### src/rtl/mips_enc_pkg.sv
// Shared encoder definitions: mnemonic enum, MIPS opcode/funct codes, FSM states
// and the combinational instruction encoder.
package mips_enc_pkg;

    typedef enum logic [4:0] {
        OP_ADD  = 5'd0,
        OP_SUB  = 5'd1,
        OP_AND  = 5'd2,
        OP_OR   = 5'd3,
        OP_SLT  = 5'd4,
        OP_MULT = 5'd5,
        OP_DIV  = 5'd6,
        OP_MFHI = 5'd7,
        OP_MFLO = 5'd8,
        OP_JR   = 5'd9,
        OP_LW   = 5'd10,
        OP_LB   = 5'd11,
        OP_SW   = 5'd12,
        OP_SB   = 5'd13,
        OP_BEQ  = 5'd14,
        OP_BNE  = 5'd15,
        OP_ADDI = 5'd16,
        OP_SLTI = 5'd17,
        OP_J    = 5'd18,
        OP_JAL  = 5'd19
    } enc_op_e;

    typedef enum logic [1:0] {
        IDLE = 2'd0,
        RUN  = 2'd1,
        PAD  = 2'd2,
        DONE = 2'd3
    } state_e;

    localparam logic [5:0] OPC_RTYPE = 6'h00;
    localparam logic [5:0] OPC_J     = 6'h02;
    localparam logic [5:0] OPC_JAL   = 6'h03;
    localparam logic [5:0] OPC_BEQ   = 6'h04;
    localparam logic [5:0] OPC_BNE   = 6'h05;
    localparam logic [5:0] OPC_ADDI  = 6'h08;
    localparam logic [5:0] OPC_SLTI  = 6'h0A;
    localparam logic [5:0] OPC_LB    = 6'h20;
    localparam logic [5:0] OPC_LW    = 6'h23;
    localparam logic [5:0] OPC_SB    = 6'h28;
    localparam logic [5:0] OPC_SW    = 6'h2B;

    localparam logic [5:0] FN_JR   = 6'h08;
    localparam logic [5:0] FN_MFHI = 6'h10;
    localparam logic [5:0] FN_MFLO = 6'h12;
    localparam logic [5:0] FN_MULT = 6'h18;
    localparam logic [5:0] FN_DIV  = 6'h1A;
    localparam logic [5:0] FN_ADD  = 6'h20;
    localparam logic [5:0] FN_SUB  = 6'h22;
    localparam logic [5:0] FN_AND  = 6'h24;
    localparam logic [5:0] FN_OR   = 6'h25;
    localparam logic [5:0] FN_SLT  = 6'h2A;

    localparam logic [31:0] NOP_WORD = 32'h0000_0000;

    function automatic logic [31:0] r_type(
        input logic [4:0] rs,
        input logic [4:0] rt,
        input logic [4:0] rd,
        input logic [5:0] funct
    );
        return {OPC_RTYPE, rs, rt, rd, 5'd0, funct};
    endfunction

    function automatic logic op_is_legal(input logic [4:0] op);
        return op <= OP_JAL;
    endfunction

    // Control-transfer words are recognised from the encoded word itself so the
    // FIFO only has to carry the word and its last flag.
    function automatic logic is_ctrl_word(input logic [5:0] opcode, input logic [5:0] funct);
        return (opcode == OPC_BEQ) || (opcode == OPC_BNE) || (opcode == OPC_J) ||
               (opcode == OPC_JAL) || ((opcode == OPC_RTYPE) && (funct == FN_JR));
    endfunction

    function automatic logic [31:0] encode_instr(
        input logic [4:0]  op,
        input logic [4:0]  rs,
        input logic [4:0]  rt,
        input logic [4:0]  rd,
        input logic [15:0] imm,
        input logic [25:0] target
    );
        logic [31:0] word;
        word = NOP_WORD;
        case (op)
            OP_ADD:  word = r_type(rs, rt, rd, FN_ADD);
            OP_SUB:  word = r_type(rs, rt, rd, FN_SUB);
            OP_AND:  word = r_type(rs, rt, rd, FN_AND);
            OP_OR:   word = r_type(rs, rt, rd, FN_OR);
            OP_SLT:  word = r_type(rs, rt, rd, FN_SLT);
            OP_MULT: word = r_type(rs, rt, 5'd0, FN_MULT);
            OP_DIV:  word = r_type(rs, rt, 5'd0, FN_DIV);
            OP_MFHI: word = r_type(5'd0, 5'd0, rd, FN_MFHI);
            OP_MFLO: word = r_type(5'd0, 5'd0, rd, FN_MFLO);
            OP_JR:   word = r_type(rs, 5'd0, 5'd0, FN_JR);
            OP_LW:   word = {OPC_LW, rs, rt, imm};
            OP_LB:   word = {OPC_LB, rs, rt, imm};
            OP_SW:   word = {OPC_SW, rs, rt, imm};
            OP_SB:   word = {OPC_SB, rs, rt, imm};
            OP_BEQ:  word = {OPC_BEQ, rs, rt, imm};
            OP_BNE:  word = {OPC_BNE, rs, rt, imm};
            OP_ADDI: word = {OPC_ADDI, rs, rt, imm};
            OP_SLTI: word = {OPC_SLTI, rs, rt, imm};
            OP_J:    word = {OPC_J, target};
            OP_JAL:  word = {OPC_JAL, target};
            default: word = NOP_WORD;
        endcase
        return word;
    endfunction

endpackage

### src/rtl/mips_enc_fifo.sv
// Two-entry FIFO holding encoded words plus their last flag; supports push and
// pop in the same cycle even when full, and a synchronous clear.
module mips_enc_fifo #(
    parameter int WIDTH = 33
) (
    input  logic             clk,
    input  logic             reset_n,
    input  logic             clear,
    input  logic             push,
    input  logic [WIDTH-1:0] wdata,
    input  logic             pop,
    output logic [WIDTH-1:0] rdata,
    output logic             full,
    output logic             empty
);

    logic [WIDTH-1:0] mem_q [2];
    logic             wr_ptr_q, wr_ptr_d;
    logic             rd_ptr_q, rd_ptr_d;
    logic [1:0]       count_q, count_d;
    logic             do_push;
    logic             do_pop;

    always_comb begin
        do_pop   = pop && (count_q != 2'd0);
        do_push  = push && ((count_q != 2'd2) || do_pop);
        wr_ptr_d = wr_ptr_q ^ do_push;
        rd_ptr_d = rd_ptr_q ^ do_pop;
        count_d  = count_q + {1'b0, do_push} - {1'b0, do_pop};
        if (clear) begin
            wr_ptr_d = 1'b0;
            rd_ptr_d = 1'b0;
            count_d  = 2'd0;
        end
    end

    always_ff @(posedge clk or negedge reset_n) begin
        if (!reset_n) begin
            wr_ptr_q <= 1'b0;
            rd_ptr_q <= 1'b0;
            count_q  <= 2'd0;
        end else begin
            wr_ptr_q <= wr_ptr_d;
            rd_ptr_q <= rd_ptr_d;
            count_q  <= count_d;
        end
    end

    // Storage needs no reset: an entry is only read once count says it was written.
    for (genvar gi = 0; gi < 2; gi++) begin : g_entry
        always_ff @(posedge clk) begin
            if (do_push && !clear && (wr_ptr_q == 1'(gi))) begin
                mem_q[gi] <= wdata;
            end
        end
    end

    assign rdata = mem_q[rd_ptr_q];
    assign full  = (count_q == 2'd2);
    assign empty = (count_q == 2'd0);

endmodule

### src/rtl/mips_instr_encoder.sv
// Loader-side MIPS encoder: mnemonic commands in, sequential imem writes out.
// Optional ENC_DELAY_SLOT_EN inserts a NOP after every branch/jump word.
module mips_instr_encoder #(
    parameter int ADDR_W    = 6,
    parameter int BASE_ADDR = 0
) (
    input  logic              clk,
    input  logic              reset_n,
    input  logic              start,
    input  logic              cmd_valid,
    output logic              cmd_ready,
    input  logic [4:0]        cmd_op,
    input  logic [4:0]        cmd_rs,
    input  logic [4:0]        cmd_rt,
    input  logic [4:0]        cmd_rd,
    input  logic [15:0]       cmd_imm,
    input  logic [25:0]       cmd_target,
    input  logic              cmd_last,
    output logic              imem_we,
    output logic [ADDR_W-1:0] imem_addr,
    output logic [31:0]       imem_wdata,
    output logic              busy,
    output logic              done,
    output logic              err,
    output logic              wrap
);
    import mips_enc_pkg::*;

    localparam logic [ADDR_W-1:0] BASE_WORD = ADDR_W'(BASE_ADDR);
    localparam logic [ADDR_W-1:0] ADDR_MAX  = {ADDR_W{1'b1}};

    state_e            state_q, state_d;
    logic [ADDR_W-1:0] addr_q, addr_d;
    logic              err_q, err_d;
    logic              wrap_q, wrap_d;
    logic              last_seen_q, last_seen_d;
    logic              pad_last_q, pad_last_d;

    logic              cmd_accept;
    logic              fifo_pop;
    logic              fifo_full;
    logic              fifo_empty;
    logic [32:0]       fifo_wdata;
    logic [32:0]       fifo_rdata;
    logic [31:0]       head_word;
    logic              head_last;

    assign cmd_ready  = (state_q == RUN) && !fifo_full && !last_seen_q;
    assign cmd_accept = cmd_valid && cmd_ready;
    assign fifo_wdata = {cmd_last, encode_instr(cmd_op, cmd_rs, cmd_rt, cmd_rd, cmd_imm, cmd_target)};
    assign head_word  = fifo_rdata[31:0];
    assign head_last  = fifo_rdata[32];
    assign fifo_pop   = (state_q == RUN) && !fifo_empty;

    mips_enc_fifo #(
        .WIDTH (33)
    ) u_fifo (
        .clk     (clk),
        .reset_n (reset_n),
        .clear   (start),
        .push    (cmd_accept),
        .wdata   (fifo_wdata),
        .pop     (fifo_pop),
        .rdata   (fifo_rdata),
        .full    (fifo_full),
        .empty   (fifo_empty)
    );

    // The pad slot writes a NOP without consuming the FIFO head.
    assign imem_we    = fifo_pop || (state_q == PAD);
    assign imem_wdata = fifo_pop ? head_word : NOP_WORD;
    assign imem_addr  = addr_q;
    assign busy       = (state_q == RUN) || (state_q == PAD);
    assign done       = (state_q == DONE);
    assign err        = err_q;
    assign wrap       = wrap_q;

    always_comb begin
        state_d     = state_q;
        addr_d      = addr_q;
        err_d       = err_q;
        wrap_d      = wrap_q;
        last_seen_d = last_seen_q;
        pad_last_d  = pad_last_q;

        if (imem_we) begin
            addr_d = addr_q + 1'b1;
            if (addr_q == ADDR_MAX) begin
                wrap_d = 1'b1;
            end
        end

        if (cmd_accept) begin
            if (cmd_last) begin
                last_seen_d = 1'b1;
            end
            if (!op_is_legal(cmd_op)) begin
                err_d = 1'b1;
            end
        end

        case (state_q)
            RUN: begin
                if (fifo_pop) begin
`ifdef ENC_DELAY_SLOT_EN
                    if (is_ctrl_word(head_word[31:26], head_word[5:0])) begin
                        state_d    = PAD;
                        pad_last_d = head_last;
                    end else if (head_last) begin
                        state_d = DONE;
                    end
`else
                    if (head_last) begin
                        state_d = DONE;
                    end
`endif
                end
            end
            PAD:     state_d = pad_last_q ? DONE : RUN;
            default: state_d = state_q;
        endcase

        // start restarts from any state and discards whatever is in flight.
        if (start) begin
            state_d     = RUN;
            addr_d      = BASE_WORD;
            err_d       = 1'b0;
            wrap_d      = 1'b0;
            last_seen_d = 1'b0;
            pad_last_d  = 1'b0;
        end
    end

    always_ff @(posedge clk or negedge reset_n) begin
        if (!reset_n) begin
            state_q     <= IDLE;
            addr_q      <= BASE_WORD;
            err_q       <= 1'b0;
            wrap_q      <= 1'b0;
            last_seen_q <= 1'b0;
            pad_last_q  <= 1'b0;
        end else begin
            state_q     <= state_d;
            addr_q      <= addr_d;
            err_q       <= err_d;
            wrap_q      <= wrap_d;
            last_seen_q <= last_seen_d;
            pad_last_q  <= pad_last_d;
        end
    end

endmodule

### config.mk
export PLATFORM = ihp-sg13g2
export DESIGN_NAME = mips_instr_encoder
export DESIGN_NICKNAME = d
export VERILOG_FILES = /design/src/rtl/mips_enc_pkg.sv /design/src/rtl/mips_enc_fifo.sv /design/src/rtl/mips_instr_encoder.sv
export SDC_FILE = /design/constraint.sdc
export NUM_CORES = 1
export LEC_CHECK = 0
export BUFFER_PORTS_ARGS = -buffer_cell sg13g2_buf_4
export CORE_MARGIN = 22
export CORE_UTILIZATION = 51
export CTS_BUF_LIST = sg13g2_buf_16
export DETAILED_ROUTE_END_ITERATION = 6
export GPL_TIMING_DRIVEN = 0
export PLACE_DENSITY = 0.79
export SYNTH_ARGS = -nofsm -noshare
export SYNTH_HDL_FRONTEND = slang
export SYNTH_SLANG_ARGS = --single-unit
export TNS_END_PERCENT = 100
### constraint.sdc
create_clock -name clk -period 1.05 [get_ports clk]
set_input_delay 0.21 -clock clk [delete_from_list [all_inputs] [get_ports clk]]
set_output_delay 0.21 -clock clk [all_outputs]
set_load 0.005 [all_outputs]
# --- After elaboration in Yosys (flattened, before gate mapping) ---
# Memories as Yosys holds them, arrays and structs flattened.
# Index checks and enable logic that the tools add are counted.
totals:
  mem_bits_rw: 66
  inputBits: 67
  output_inout_bits: 44
  n_memories: 1
  word_cells: 100
  reg_bits: 15
op_classes:
  n_addsub: 3
  n_lt_le_gt_ge: 1
  muxes: 27
  eq_ne: 28
  reduce_logical: 29
  n_bitwise: 3
memory_table:
  columns: ["name", "depth", "word_bits", "read_ports", "rd_clocked_by_memory_dff", "write_ports", "line_no", "text"]
  rows:
  - ["u_fifo.mem_q", 2, 33, 1, 0, 1, "mips_enc_fifo.sv:17", "logic [WIDTH-1:0] mem_q [2];"]
ops:
  columns: ["op", "count"]
  rows:
  - ["32-bit one-hot mux with 20 select lines", 1]
  - ["5-bit by 4-bit == test with 1-bit output (second input constant)", 8]
  - ["33-bit two-way mux", 1]
  - ["33-bit OR reduction", 1]
  - ["32-bit two-way mux", 1]
  - ["5-bit by 3-bit == test with 1-bit output (second input constant)", 4]
  - ["5-bit == test (second input constant)", 4]
  - ["1-bit two-way mux", 17]
  - ["6-bit two-way mux", 2]
  - ["5-bit by 2-bit == test with 1-bit output (second input constant)", 2]
  - ["2-bit nonzero test", 5]
  - ["1-bit logical AND", 9]
  - ["2-bit two-way mux", 4]
  - ["6-bit by 1-bit adder with 6-bit output (second input constant)", 1]
  - ["2-bit == test (second input constant)", 3]
  - ["6-bit == test (second input constant)", 1]
  - ["3-bit inequality test (second input constant)", 2]
  - ["2-bit AND reduction", 3]
  - ["5-bit by 1-bit == test with 1-bit output (second input constant)", 1]
  - ["5-bit less-or-equal comparator (second input constant)", 1]
  - ["5-bit zero test", 1]
  - ["1-bit zero test", 4]
  - ["2-bit inequality test (second input constant)", 2]
  - ["2-bit one-hot mux with 2 select lines", 1]
  - ["other kinds (9)", 12]

# --- Longest topological paths before layout ---
# Gate-level depths: netlist of the first run.
logic_depth:
  depth_word: 12
  ltp_mapped: 8
  ltp_nobuf: 4

# --- By module ---
# From an unflattened synthesis of the first run, not the netlist that was laid out.
hier_totals:
  hier_cells: 432
  area_unflattened_um2: 8140.6
modules_own_cells:
  columns: ["module", "cells_per_inst", "area_per_inst_um2", "n_inst", "seq_area_each_um2"]
  rows:
  - ["mips_enc_fifo", 205, 5641.0, 1, 3429.2]
  - ["mips_instr_encoder", 227, 2499.6, 1, 538.9]

# --- Worst setup path after synthesis of the first run ---
# OpenSTA, ideal clock, no wires.
synth_path:
  kind: "register -> register"
  startpoint: "register state_q[0]"
  endpoint: "memory u_fifo.mem_q[0][21]"
  path_buffers: 3
  setup_slack_ns: 0.022
  t_required_ns: 0.932
  t_arrival_ns: 0.910
  setup_ns: 0.118
  stages_incl_launch_ff: 8
  synth_period_minus_slack_ns: 1.028
  path_cell_list: "dfrbpq_1 nor2b_2 buf_8 and4_1 buf_2 buf_8 mux2_1 nand2_1"
synth_via:
  elab_chain_cells: 11
  word_cells_on_any_way: 18
  cone_classes: "eq/ne (1); mux (6); reduce/logical (11)"
synth_lines:
  columns: ["element", "line_no", "text"]
  rows:
  - ["from (decl)", "mips_instr_encoder.sv:32", "state_e state_q, state_d;"]
  - ["from (signal assigned)", "mips_instr_encoder.sv:143", "state_q <= state_d;"]
  - ["2-bit by 1-bit == test with 1-bit output (*)", "mips_instr_encoder.sv:48, mips_instr_encoder.sv:53", null]
  - ["1-bit logical AND, on equally long branches", "mips_instr_encoder.sv:48, mips_instr_encoder.sv:53", null]
  - ["1-bit logical AND, on equally long branches", "mips_instr_encoder.sv:48, mips_enc_fifo.sv:25", null]
  - ["1-bit logical AND or 1-bit logical OR (tied branches)", "mips_instr_encoder.sv:49, mips_enc_fifo.sv:26", null]
  - ["1-bit logical AND (*)", "mips_enc_fifo.sv:26", "do_push = push && ((count_q != 2'd2) || do_pop);"]
  - ["1-bit logical AND (*)", "mips_enc_fifo.sv:52", "if (do_push && !clear && (wr_ptr_q == 1'(gi))) begin"]
  - ["1-bit logical AND", "mips_enc_fifo.sv:52", null]
  - ["1-bit two-way mux", "mips_enc_fifo.sv:52", null]
  - ["1-bit two-way mux (not written as such)", "mips_enc_fifo.sv:53", "mem_q[gi] <= wdata;"]
  - ["33-bit OR reduction (no source line)", null, null]
  - ["1-bit two-way mux (no source line)", null, null]
  - ["to (decl)", "mips_enc_fifo.sv:17", null]
# Mark *: on every way between the ends. The rest lies on a longest branch, timed or not.

# --- Final worst setup path of the first run ---
layout_path:
  startpoint: "register state_q[0]"
  endpoint: "register u_fifo.rd_ptr_q"
layout_via:
  elab_chain_cells: 5
layout_lines:
  columns: ["element", "line_no", "text"]
  rows:
  - ["2-bit by 1-bit == test with 1-bit output", "mips_instr_encoder.sv:53", "assign fifo_pop = (state_q == RUN) && !fifo_empty;"]
  - ["1-bit logical AND", "mips_instr_encoder.sv:53", null]
  - ["1-bit logical AND", "mips_enc_fifo.sv:25", "do_pop = pop && (count_q != 2'd0);"]
  - ["1-bit bitwise XOR", "mips_enc_fifo.sv:28", "rd_ptr_d = rd_ptr_q ^ do_pop;"]
  - ["1-bit two-way mux", "mips_enc_fifo.sv:30", "if (clear) begin"]
  - ["net u_fifo.rd_ptr_d", "mips_enc_fifo.sv:19", "logic rd_ptr_q, rd_ptr_d;"]
  - ["to (signal assigned)", "mips_enc_fifo.sv:44", "rd_ptr_q <= rd_ptr_d;"]
  - ["to (decl)", "mips_enc_fifo.sv:19", null]
# The timed path passes the listed nets, and every way through them passes these cells.
# A chain may end at the register's enable or synchronous reset.

==> results of run 1 <==
-- worst paths after layout --
| kind | to | cells past startpoint | start |
|---|---|---|---|
| setup / recovery | u_fifo.rd_ptr_q | 12 | state_q[0] |
| hold / removal | u_fifo.mem_q[1][24] | 3 | cmd_rs[3] |
| setup reg to reg | u_fifo.rd_ptr_q | 12 | state_q[0] |
| hold reg to reg | u_fifo.mem_q[0][6] | 2 | u_fifo.mem_q[0][6] |
| max in group asynchronous | u_fifo.rd_ptr_q | 2 | reset_n |
| min in group asynchronous | u_fifo.count_q[0] | 2 | reset_n |
-- layer usage --
metal / track usage (%) / share of wire, % / vias to the layer above
Metal1: - / - / 2459
Metal2: 31.2 / 51 / 2671
Metal3: 16.3 / 39 / 355
Metal4: 1.65 / 9.9 / 4
Metal5: 0 / 0.096 / -
-- power by group through the flow --
stage	clock network [W]	logic (W)	registers [W]
3_3_place_gp	0	0.00169	0.00539
5_1_grt	0.00352	0.00289	0.00553
6_report	0.00340	0.00273	0.00549
4_1_cts	0.00335	0.00243	0.00542
3_5_place_dp	0	0.00182	0.00542
2_1_floorplan	0	0.00120	0.00534
-- cell type report --
type / count / area (sq um) / share of cell area [%]
Buffer: 45 / 951 / 6.72
Multi-Input combinational cell: 395 / 4410 / 31.2
Sequential cell: 79 / 3880 / 27.4
Timing Repair Buffer: 199 / 3500 / 24.7
Clock buffer: 17 / 771 / 5.45
Tie cell: 65 / 472 / 3.34
Clock inverter: 1 / 5.44 / 0.0385
Inverter: 28 / 152 / 1.08
-- repair_timing --
| item | 4_1_cts | 5_1_grt |
|---|---|---|
| resized for setup | 210 | 46 |
| endpoints found under the setup margin | 103 | 106 |
| cloned | 0 | 0 |
| pin swaps | 40 | 18 |
| setup buffers | 43 | 12 |
| endpoints found under the hold margin | 0 | 0 |
-- Yosys cell counts (3+ instances only) --
master / number
nor4_1: 5
or2_1: 5
a221oi_1: 5
inv_1: 28
nor2_1: 55
a21oi_1: 50
buf_1: 12
or4_1: 4
dfrbpq_1: 79
nand2_1: 40
mux2_1: 53
a22oi_1: 20
xnor2_1: 3
nand4_1: 18
nand3_1: 31
buf_8: 14
nor3_1: 6
nand2b_1: 5
buf_4: 4
buf_2: 18
and4_1: 3
and2_1: 6
nor2_2: 3
nor2b_1: 41
o21ai_1: 32
-- cells by family after synthesis --
logic type / count (synthesis) / share of synthesized area, %
compound gates: 108 / 11.8
xor+xnor: 5 / 0.819
buf+inv: 78 / 9.95
flops: 79 / 43.7
mux: 53 / 10.9
other cells: 2 / 0.164
simple gates: 229 / 22.7
-- worst min-delay path, stage by stage --
cell and delay (ns):
buf_4 0.06, nand4_1 0.04, nand2_1 0.04
-- per-stage QoR --
step	power [W]	cells
after floorplan	0.00654	617
after global placement	0.00708	723
after detailed placement	0.00724	765
after CTS	0.0112	821
after global routing	0.0119	829
final	0.0116	829
-- flip-flops by register name, indices dropped and copies added (netlist names) --
name / count
imem_addr: 6
u_fifo.wr_ptr_q: 1
u_fifo.rd_ptr_q: 1
state_q: 2
u_fifo.mem_q: 64
u_fifo.count_q: 2
err: 1
last_seen_q: 1
wrap: 1
==> flow_summary.toml, run 1 <==
[worst_setup_path]
worstPathMaxFanout = 5
slowest_stage = "dfrbpq_2"
crit_family = "buffers and inverters"
path_common_cell = "buf_1"
arrival_ns = 1.41
critical_path_class = "flip-flop to flip-flop"
critical_path_required_ns = 1.12
crit_chain = "nor2b_2 > buf_8 > nand2_2 > buf_1 > buf_1 > buf_1 > buf_1 > buf_1 > buf_1 > buf_2 > xor2_1 > nor2_1"
cp-end-kind = "flip-flop"
rrSetupSlack_ns = -0.29
cp-start-kind = "flip-flop"
cp_slowest_stage_delay_ns = 0.18
critPathBufInv = 8

[sta]
drv_fanout = 1
setup_violations = 104
relSlewSlack_pct = 89.0
hold_viol_final = 0
rsz0062_at_grt = "yes"
finalWorstPathRequiredPeriod_ns = 1.34
slew_viol_final = 0
tightest_slew_ns = 0.276
fin_setup_tns_ns = -21.17
skew_ns = 0.0121
fmax_ghz = 0.748
timing.hold.ws_ns = 0.176
setup_ws_ns = -0.287
min_period_over_period_pct = 127

[run_status]
status = "finished, violations left"
violations = "fanout limit, setup timing"

[floorplanning]
core-area_sq_um = 16900
ioPinCount = 111
num_tap_cells = 0
die-area_sq_um = 30900
fp-row-count = 34
die_y_um = 176
initial_core_util_pct = 52.4
dieWidth_um = 176

[clocking]
htreeDepth = 4
root_buffer = "buf_16"
cts_tree = "built"
insertion_delay_ns = 0.22
clkSlewWorstSetupHoldPaths_ns = 0.03
clock_sinks = 79
numCtsBuffers = 17
hold_buffers = 0
clock_path_buffers = 2

[global_routing]
grt_pass1_wl_um = 40300
grt_pass1_vias = 5374
antenna_found_initial = 0
grt_max_degree = 17
overflow = 0
grt_usage_pct = 11.8

[synth]
synthTopCellsByArea = "dfrbpq_1 44%, mux2_1 11%, a21oi_1 5.1%"
ys_warn_count = 1
synth_top_area_share_pct = 43.7
synth.distinct_cells = 35
synth_flop_cell = "dfrbpq_1"
synth-seq-cells = 79
netlist_area_sq_um = 8860
yosys.area.top_type = "dfrbpq_1"
avgSynthCellArea_sq_um = 16.0
syn_inst = 554
ys_seq_area_share_pct = 43.7

[power_and_ir_drop]
switchingPower_w = 0.00259
seqPwrFrac_pct = 47.2
p_int_w = 0.00902
pwr_density_cell_nw_per_um2 = 821
p_sw_share_pct = 22.3
comb_power_share_pct = 23.5
p_leak_nw = 359
p_clk_share_pct = 29.3
vdd_drop_max_mv = 33.3

[routing]
drtPass1Iterations = 5
dr.first_iter.drc_count = 488
route.metal4.wl_um = 2890
drt-wirelength-per-cell_um = 35.2
dr_wl_metal3_um = 11400
routed_wl_um = 29200
ant_nets = 0
wl_metal2_um = 14900
drc = 0
route.vias.total = 5489
viasPerCell = 6.62

[final_layout]
fin_util_pct = 83.7
final_cell_mix = "101 x buf_4, 74 x dfrbpq_1, 64 x tiehi"
mostFrequentLayoutCell = "buf_4"
drive_gt1_share_pct = 37.5
final_nets = 897
synthToLayoutAreaGrowth_pct = 59.5
diodes = 0
stdcell_area_sq_um = 14100
fillerInstances = 524

[min_path]
hp-class = "primary input to flip-flop"

[placed_design]
io_buffers = 106
place_congestion = 0.583
dp_slack_ns = -0.576
dpl.hpwl_um = 17400
placed_area_sq_um = 11200

[run]
drv_cap = 0
No activity file was read; power rests on OpenSTA's default activity.
==> run 2: changes to the inputs <==
--- a/config.mk
+++ b/config.mk
@@ -7,11 +7,11 @@
 export LEC_CHECK = 0
 export BUFFER_PORTS_ARGS = -buffer_cell sg13g2_buf_4
 export CORE_MARGIN = 22
-export CORE_UTILIZATION = 51
-export CTS_BUF_LIST = sg13g2_buf_16
+export CORE_UTILIZATION = 52
+export CTS_BUF_LIST = sg13g2_buf_8
 export DETAILED_ROUTE_END_ITERATION = 6
 export GPL_TIMING_DRIVEN = 0
-export PLACE_DENSITY = 0.79
+export PLACE_DENSITY = 0.8
 export SYNTH_ARGS = -nofsm -noshare
 export SYNTH_HDL_FRONTEND = slang
 export SYNTH_SLANG_ARGS = --single-unit
==> constraint.sdc (replaced) <==
create_clock -name clk -period 1.2 [get_ports clk]
set_input_delay 0.24 -clock clk [delete_from_list [all_inputs] [get_ports clk]]
set_output_delay 0.24 -clock clk [all_outputs]
set_load 0.005 [all_outputs]
==> run 2 against run 1 <==
The flow still finishes with violations (fanout limit, setup timing); global-route usage fell by 1.6 points; sequential share of layout area rose by 2.6 points; routed wire length is 18% lower; flip-flop and latch count did not move; final area down 8.7%; largest cell class is now multi-input gates.
==> flow_summary.toml, run 2 (synthesis gave the netlist of run 1 again) <==
[run_status]
status = "finished, violations left"
violations = "fanout limit, setup timing"

[final_layout]
drive_gt1_share_pct = 32.2
mostFrequentLayoutCell = "buf_4"
stdcell_area_sq_um = 12900
final_nets = 875
fillerInstances = 678
final_cell_mix = "89 x buf_4, 86 x buf_8, 74 x dfrbpq_1"
diodes = 0
largest_register_ffs = 64
fin_util_pct = 77.3
fin_cells = 807
regMostFlops = "u_fifo.mem_q"
synthToLayoutAreaGrowth_pct = 45.7

[sta]
fin_setup_tns_ns = -5.43
fmax_ghz = 0.724
setup_violations = 51
timing.hold.ws_ns = 0.181
setup_ws_ns = -0.180
drv_fanout = 1
relSlewSlack_pct = 85.8
slew_viol_final = 0
rsz0062_at_grt = "yes"
skew_ns = 0.00911
min_period_over_period_pct = 115
hold_viol_final = 0
tightest_slew_ns = 0.355
finalWorstPathRequiredPeriod_ns = 1.38

[clocking]
root_buffer = "buf_8"
cts_tree = "built"
insertion_delay_ns = 0.23
htreeDepth = 4
clkSlewWorstSetupHoldPaths_ns = 0.03
hold_buffers = 0
numCtsBuffers = 17
clock_path_buffers = 2
clock_sinks = 79

[floorplanning]
core-area_sq_um = 16700
die-area_sq_um = 30500
die_y_um = 175
num_tap_cells = 0
dieWidth_um = 175
ioPinCount = 111
initial_core_util_pct = 53.0
fp-row-count = 34

[placed_design]
dpl.hpwl_um = 17600
io_buffers = 106
placed_area_sq_um = 11200
place_congestion = 0.566
place_inst = 765

[worst_setup_path]
critical_path_required_ns = 0.96
arrival_ns = 1.14
rrSetupSlack_ns = -0.06
critical_path_class = "flip-flop to output port"
crit_chain = "nor2b_2 > buf_8 > nand2_2 > buf_8 > buf_16 > nor2_2 > buf_8"
path_common_cell = "buf_8"
cp_slowest_stage_delay_ns = 0.18
slowest_stage = "dfrbpq_2"
cp-start-kind = "flip-flop"
cp-end-kind = "output port"
worstPathMaxFanout = 8

[run]
drv_cap = 0

[routing]
dr.first_iter.drc_count = 413
drt-wirelength-per-cell_um = 29.7
ant_nets = 0
routed_wl_um = 24000
viasPerCell = 6.22
route.vias.total = 5017
drc = 0
drtPass1Iterations = 4

[power_and_ir_drop]
p_leak_nw = 372
pwr_density_cell_nw_per_um2 = 661
vdd_drop_max_mv = 5.89

[global_routing]
grt_max_degree = 17
grt_pass1_wl_um = 35100
grt_pass1_vias = 4851
grt_usage_pct = 10.2
overflow = 0
antenna_found_initial = 0

[min_path]
hp-class = "primary input to flip-flop"
-- run 2: cell types whose count changed in the layout (fill, tap and decap cells not counted), sizes merged --
cell / change
buf: -22
-- run 2: worst max-delay path: cells and delay by family, from the launching register on --
kind / cells / cell delay (ns)
DFF: 1 / 0.18
and+or+nand+nor: 3 / 0.33
buffers and inverters: 4 / 0.39
-- run 2: per-layer routing --
metal	vias to the layer above	global-route usage (%)	wire length [um]
Metal1	2411	-	-
Metal2	2304	27.4	12800
Metal4	6	0.580	1740
Metal3	296	14.4	9470
Metal5	-	0	12
-- run 2: timing repair --
item	CTS	global route
setup buffers	15	10
setup endpoints to repair	94	94
pin swaps	25	21
resized for setup	125	60
-- run 2: cell type report --
type / instances / area, sq um / share of cell area (%)
buffer: 49 / 900 / 6.97
multi-input combinational: 395 / 4270 / 33.1
timing repair buffer: 173 / 2830 / 21.9
sequential: 79 / 3880 / 30.0
clock inverter: 1 / 5.44 / 0.0421
tie: 65 / 472 / 3.65
inverter: 28 / 152 / 1.18
clock buffer: 17 / 401 / 3.10
-- run 2: final timing paths --
| kind | from | to | cells past startpoint |
|---|---|---|---|
| worst max register to register | state_q[0] | u_fifo.mem_q[1][24] | 10 |
| worst max-delay path | state_q[0] | imem_wdata[5] | 7 |
| worst min-delay path | cmd_rs[4] | u_fifo.mem_q[0][25] | 3 |
| min in group asynchronous | reset_n | wrap | 2 |
| max in group asynchronous | reset_n | u_fifo.wr_ptr_q | 2 |
| worst min register to register | u_fifo.mem_q[0][31] | u_fifo.mem_q[0][31] | 2 |
-- run 2: metrics by stage --
| step | setup slack [ns] | power (W) |
|---|---|---|
| after floorplan | 0.169 | 0.00572 |
| after global placement | -0.156 | 0.00619 |
| after detailed placement | -0.432 | 0.00633 |
| after CTS | -0.186 | 0.00831 |
| after global routing | -0.267 | 0.00884 |
| final | -0.180 | 0.00854 |
-- run 2: power breakdown --
part	switching [W]	total, W	internal [W]
sequential	0.000231	0.00474	0.00451
clock	0.000708	0.00174	0.00103
combinational	0.000896	0.00206	0.00116
total	0.00184	0.00854	0.00670
==> run 3: changes to the inputs <==
--- a/config.mk
+++ b/config.mk
@@ -7,11 +7,10 @@
 export LEC_CHECK = 0
 export BUFFER_PORTS_ARGS = -buffer_cell sg13g2_buf_4
 export CORE_MARGIN = 22
-export CORE_UTILIZATION = 52
+export CORE_UTILIZATION = 36
 export CTS_BUF_LIST = sg13g2_buf_8
 export DETAILED_ROUTE_END_ITERATION = 6
 export GPL_TIMING_DRIVEN = 0
-export PLACE_DENSITY = 0.8
 export SYNTH_ARGS = -nofsm -noshare
 export SYNTH_HDL_FRONTEND = slang
 export SYNTH_SLANG_ARGS = --single-unit
==> run 3 against run 2 <==
The run still ends with fanout limit, setup timing unresolved; flip-flop and latch count unchanged; non-clock buffer count is 3 lower; first-iteration DRC count is 30% lower; routed wire length decreased by 5.0%; clock skew shrank 0.0061 ns; clock power about the same; final area decreased by 2.1%; global-route usage fell by 2.5 points; critical path depth stayed put; worst setup slack better by 0.019 ns; highest routed layer unchanged.
==> flow_summary.toml, run 3 (synthesis gave the netlist of run 1 again) <==
[power_and_ir_drop]
p_leak_nw = 829
p_sw_share_pct = 20.7
p_int_w = 0.00665
p_clk_share_pct = 20.7
seqPwrFrac_pct = 56.1
comb_power_share_pct = 23.2
switchingPower_w = 0.00174
pwr_density_cell_nw_per_um2 = 663
vdd_drop_max_mv = 10.0

[final_layout]
fillerInstances = 1398
mostFrequentLayoutCell = "buf_4"
drive_gt1_share_pct = 31.6
synthToLayoutAreaGrowth_pct = 42.7
final_cell_mix = "101 x buf_4, 76 x dfrbpq_1, 73 x buf_8"
final_nets = 872
regMostFlops = "u_fifo.mem_q"
diodes = 0
largest_register_ffs = 64

[routing]
route.vias.total = 4647
drt-wirelength-per-cell_um = 28.4
drtPass1Iterations = 7
ant_nets = 0
wl_metal2_um = 12300
routed_wl_um = 22800
dr.first_iter.drc_count = 288
route.metal4.wl_um = 906
dr_wl_metal3_um = 9540
drc = 0
viasPerCell = 5.78

[clocking]
clkSlewWorstSetupHoldPaths_ns = 0.03
htreeDepth = 4
numCtsBuffers = 17
clock_path_buffers = 2
insertion_delay_ns = 0.23
clock_sinks = 79
cts_tree = "built"
root_buffer = "buf_8"

[sta]
tightest_slew_ns = 0.302
timing.hold.ws_ns = 0.184
relSlewSlack_pct = 88.0
drv_fanout = 1
slew_viol_final = 0
min_period_over_period_pct = 113
fmax_ghz = 0.735
setup_ws_ns = -0.161
skew_ns = 0.00302
rsz0062_at_grt = "yes"
finalWorstPathRequiredPeriod_ns = 1.36
setup_violations = 40
hold_viol_final = 0

[floorplanning]
initial_core_util_pct = 36.5
die-area_sq_um = 40400
fp-row-count = 41
dieWidth_um = 201
die_y_um = 201
ioPinCount = 111
num_tap_cells = 0
core-area_sq_um = 24300

[worst_setup_path]
cp-start-kind = "flip-flop"
rrSetupSlack_ns = -0.05
worstPathMaxFanout = 8
r2r_end = "u_fifo.mem_q[1][25]"
arrival_ns = 1.12
critical_path_required_ns = 0.96
r2r_cells = 9
r2r_start = "state_q[0]"
cp-end-kind = "output port"
critical_path_class = "flip-flop to output port"

[min_path]
min_to = "u_fifo.mem_q[0][22]"
hp-class = "primary input to flip-flop"
min-delay-start = "cmd_rs[1]"
holdPathStages = 3

[global_routing]
grt_pass1_wl_um = 34300
overflow = 0
grt_max_degree = 17
antenna_found_initial = 0
grt_pass1_vias = 4827
grt_usage_pct = 7.66

[run_status]
status = "finished, violations left"
violations = "fanout limit, setup timing"

[placed_design]
place_congestion = 0.524
dp_slack_ns = -0.490
dpl.hpwl_um = 18300
io_buffers = 106

[run]
drv_cap = 0
[run 3: routing by layer]
layer | GRT usage, % | vias to the layer above | share of wire (%)
Metal4 | 0.157 | 4 | 4.0
Metal5 | 0 | - | 0.16
Metal2 | 20.0 | 2086 | 54
Metal1 | - | 2410 | -
Metal3 | 11.5 | 147 | 42
[run 3: area by class of cell]
cell class / count / area (sq um) / share of cell area, %
plain buffers: 48 / 818 / 6.47
clock buffers: 17 / 401 / 3.17
clock inverters: 1 / 5.44 / 0.0430
inverters: 28 / 158 / 1.25
multi-input cells: 395 / 4260 / 33.7
flip-flops and latches: 79 / 3880 / 30.6
tie cells: 65 / 472 / 3.73
repair buffers: 171 / 2660 / 21.0
[run 3: timing repair]
action	CTS	global route
hold endpoints to repair	0	0
resized for setup	120	46
setup buffers	8	15
setup endpoints to repair	93	93
hold buffers	0	0
pin swaps	26	10
[run 3: how the worst max path moves through the flow]
stage	startpoint	to	slack (ns)	cells past startpoint
after floorplan	cmd_op[1]	u_fifo.mem_q[1][21]	0.17	8
final	state_q[0]	imem_wdata[20]	-0.16	7
after global placement	state_q[0]	imem_wdata[20]	-0.21	6
after CTS	state_q[0]	imem_wdata[20]	-0.20	7
after global routing	state_q[0]	imem_wdata[20]	-0.24	7
after detailed placement	u_fifo.rd_ptr_q	imem_wdata[20]	-0.49	8
[run 3: stage by stage]
stage | std cells | instance area, sq um | TNS (ns) | power, W | util [%]
2_1_floorplan | 617 | 9320 | 0 | 0.00572 | -
3_3_place_gp | 723 | 10900 | -4.42 | 0.00622 | 44.8
3_5_place_dp | 765 | 11200 | -28.61 | 0.00634 | 46.0
4_1_cts | 790 | 12300 | -5.22 | 0.00833 | 50.6
5_1_grt | 804 | 12600 | -8.72 | 0.00872 | 52.2
6_report | 804 | 12600 | -4.28 | 0.00839 | 52.2
[run 3: worst max-delay path: stages (launching register included)]
cell,delay (ns)
dfrbpq_2,0.18
nor2b_2,0.11
buf_8,0.08
nand2_2,0.12
buf_8,0.12
buf_16,0.08
nor2_2,0.09
buf_8,0.10
[run 3: power groups by stage]
stage	sequential (W)	clock, W	combinational, W
after floorplan	0.00467	0	0.00105
after global placement	0.00471	0	0.00151
after detailed placement	0.00473	0	0.00161
after CTS	0.00471	0.00176	0.00186
after global routing	0.00475	0.00186	0.00212
final	0.00471	0.00174	0.00195
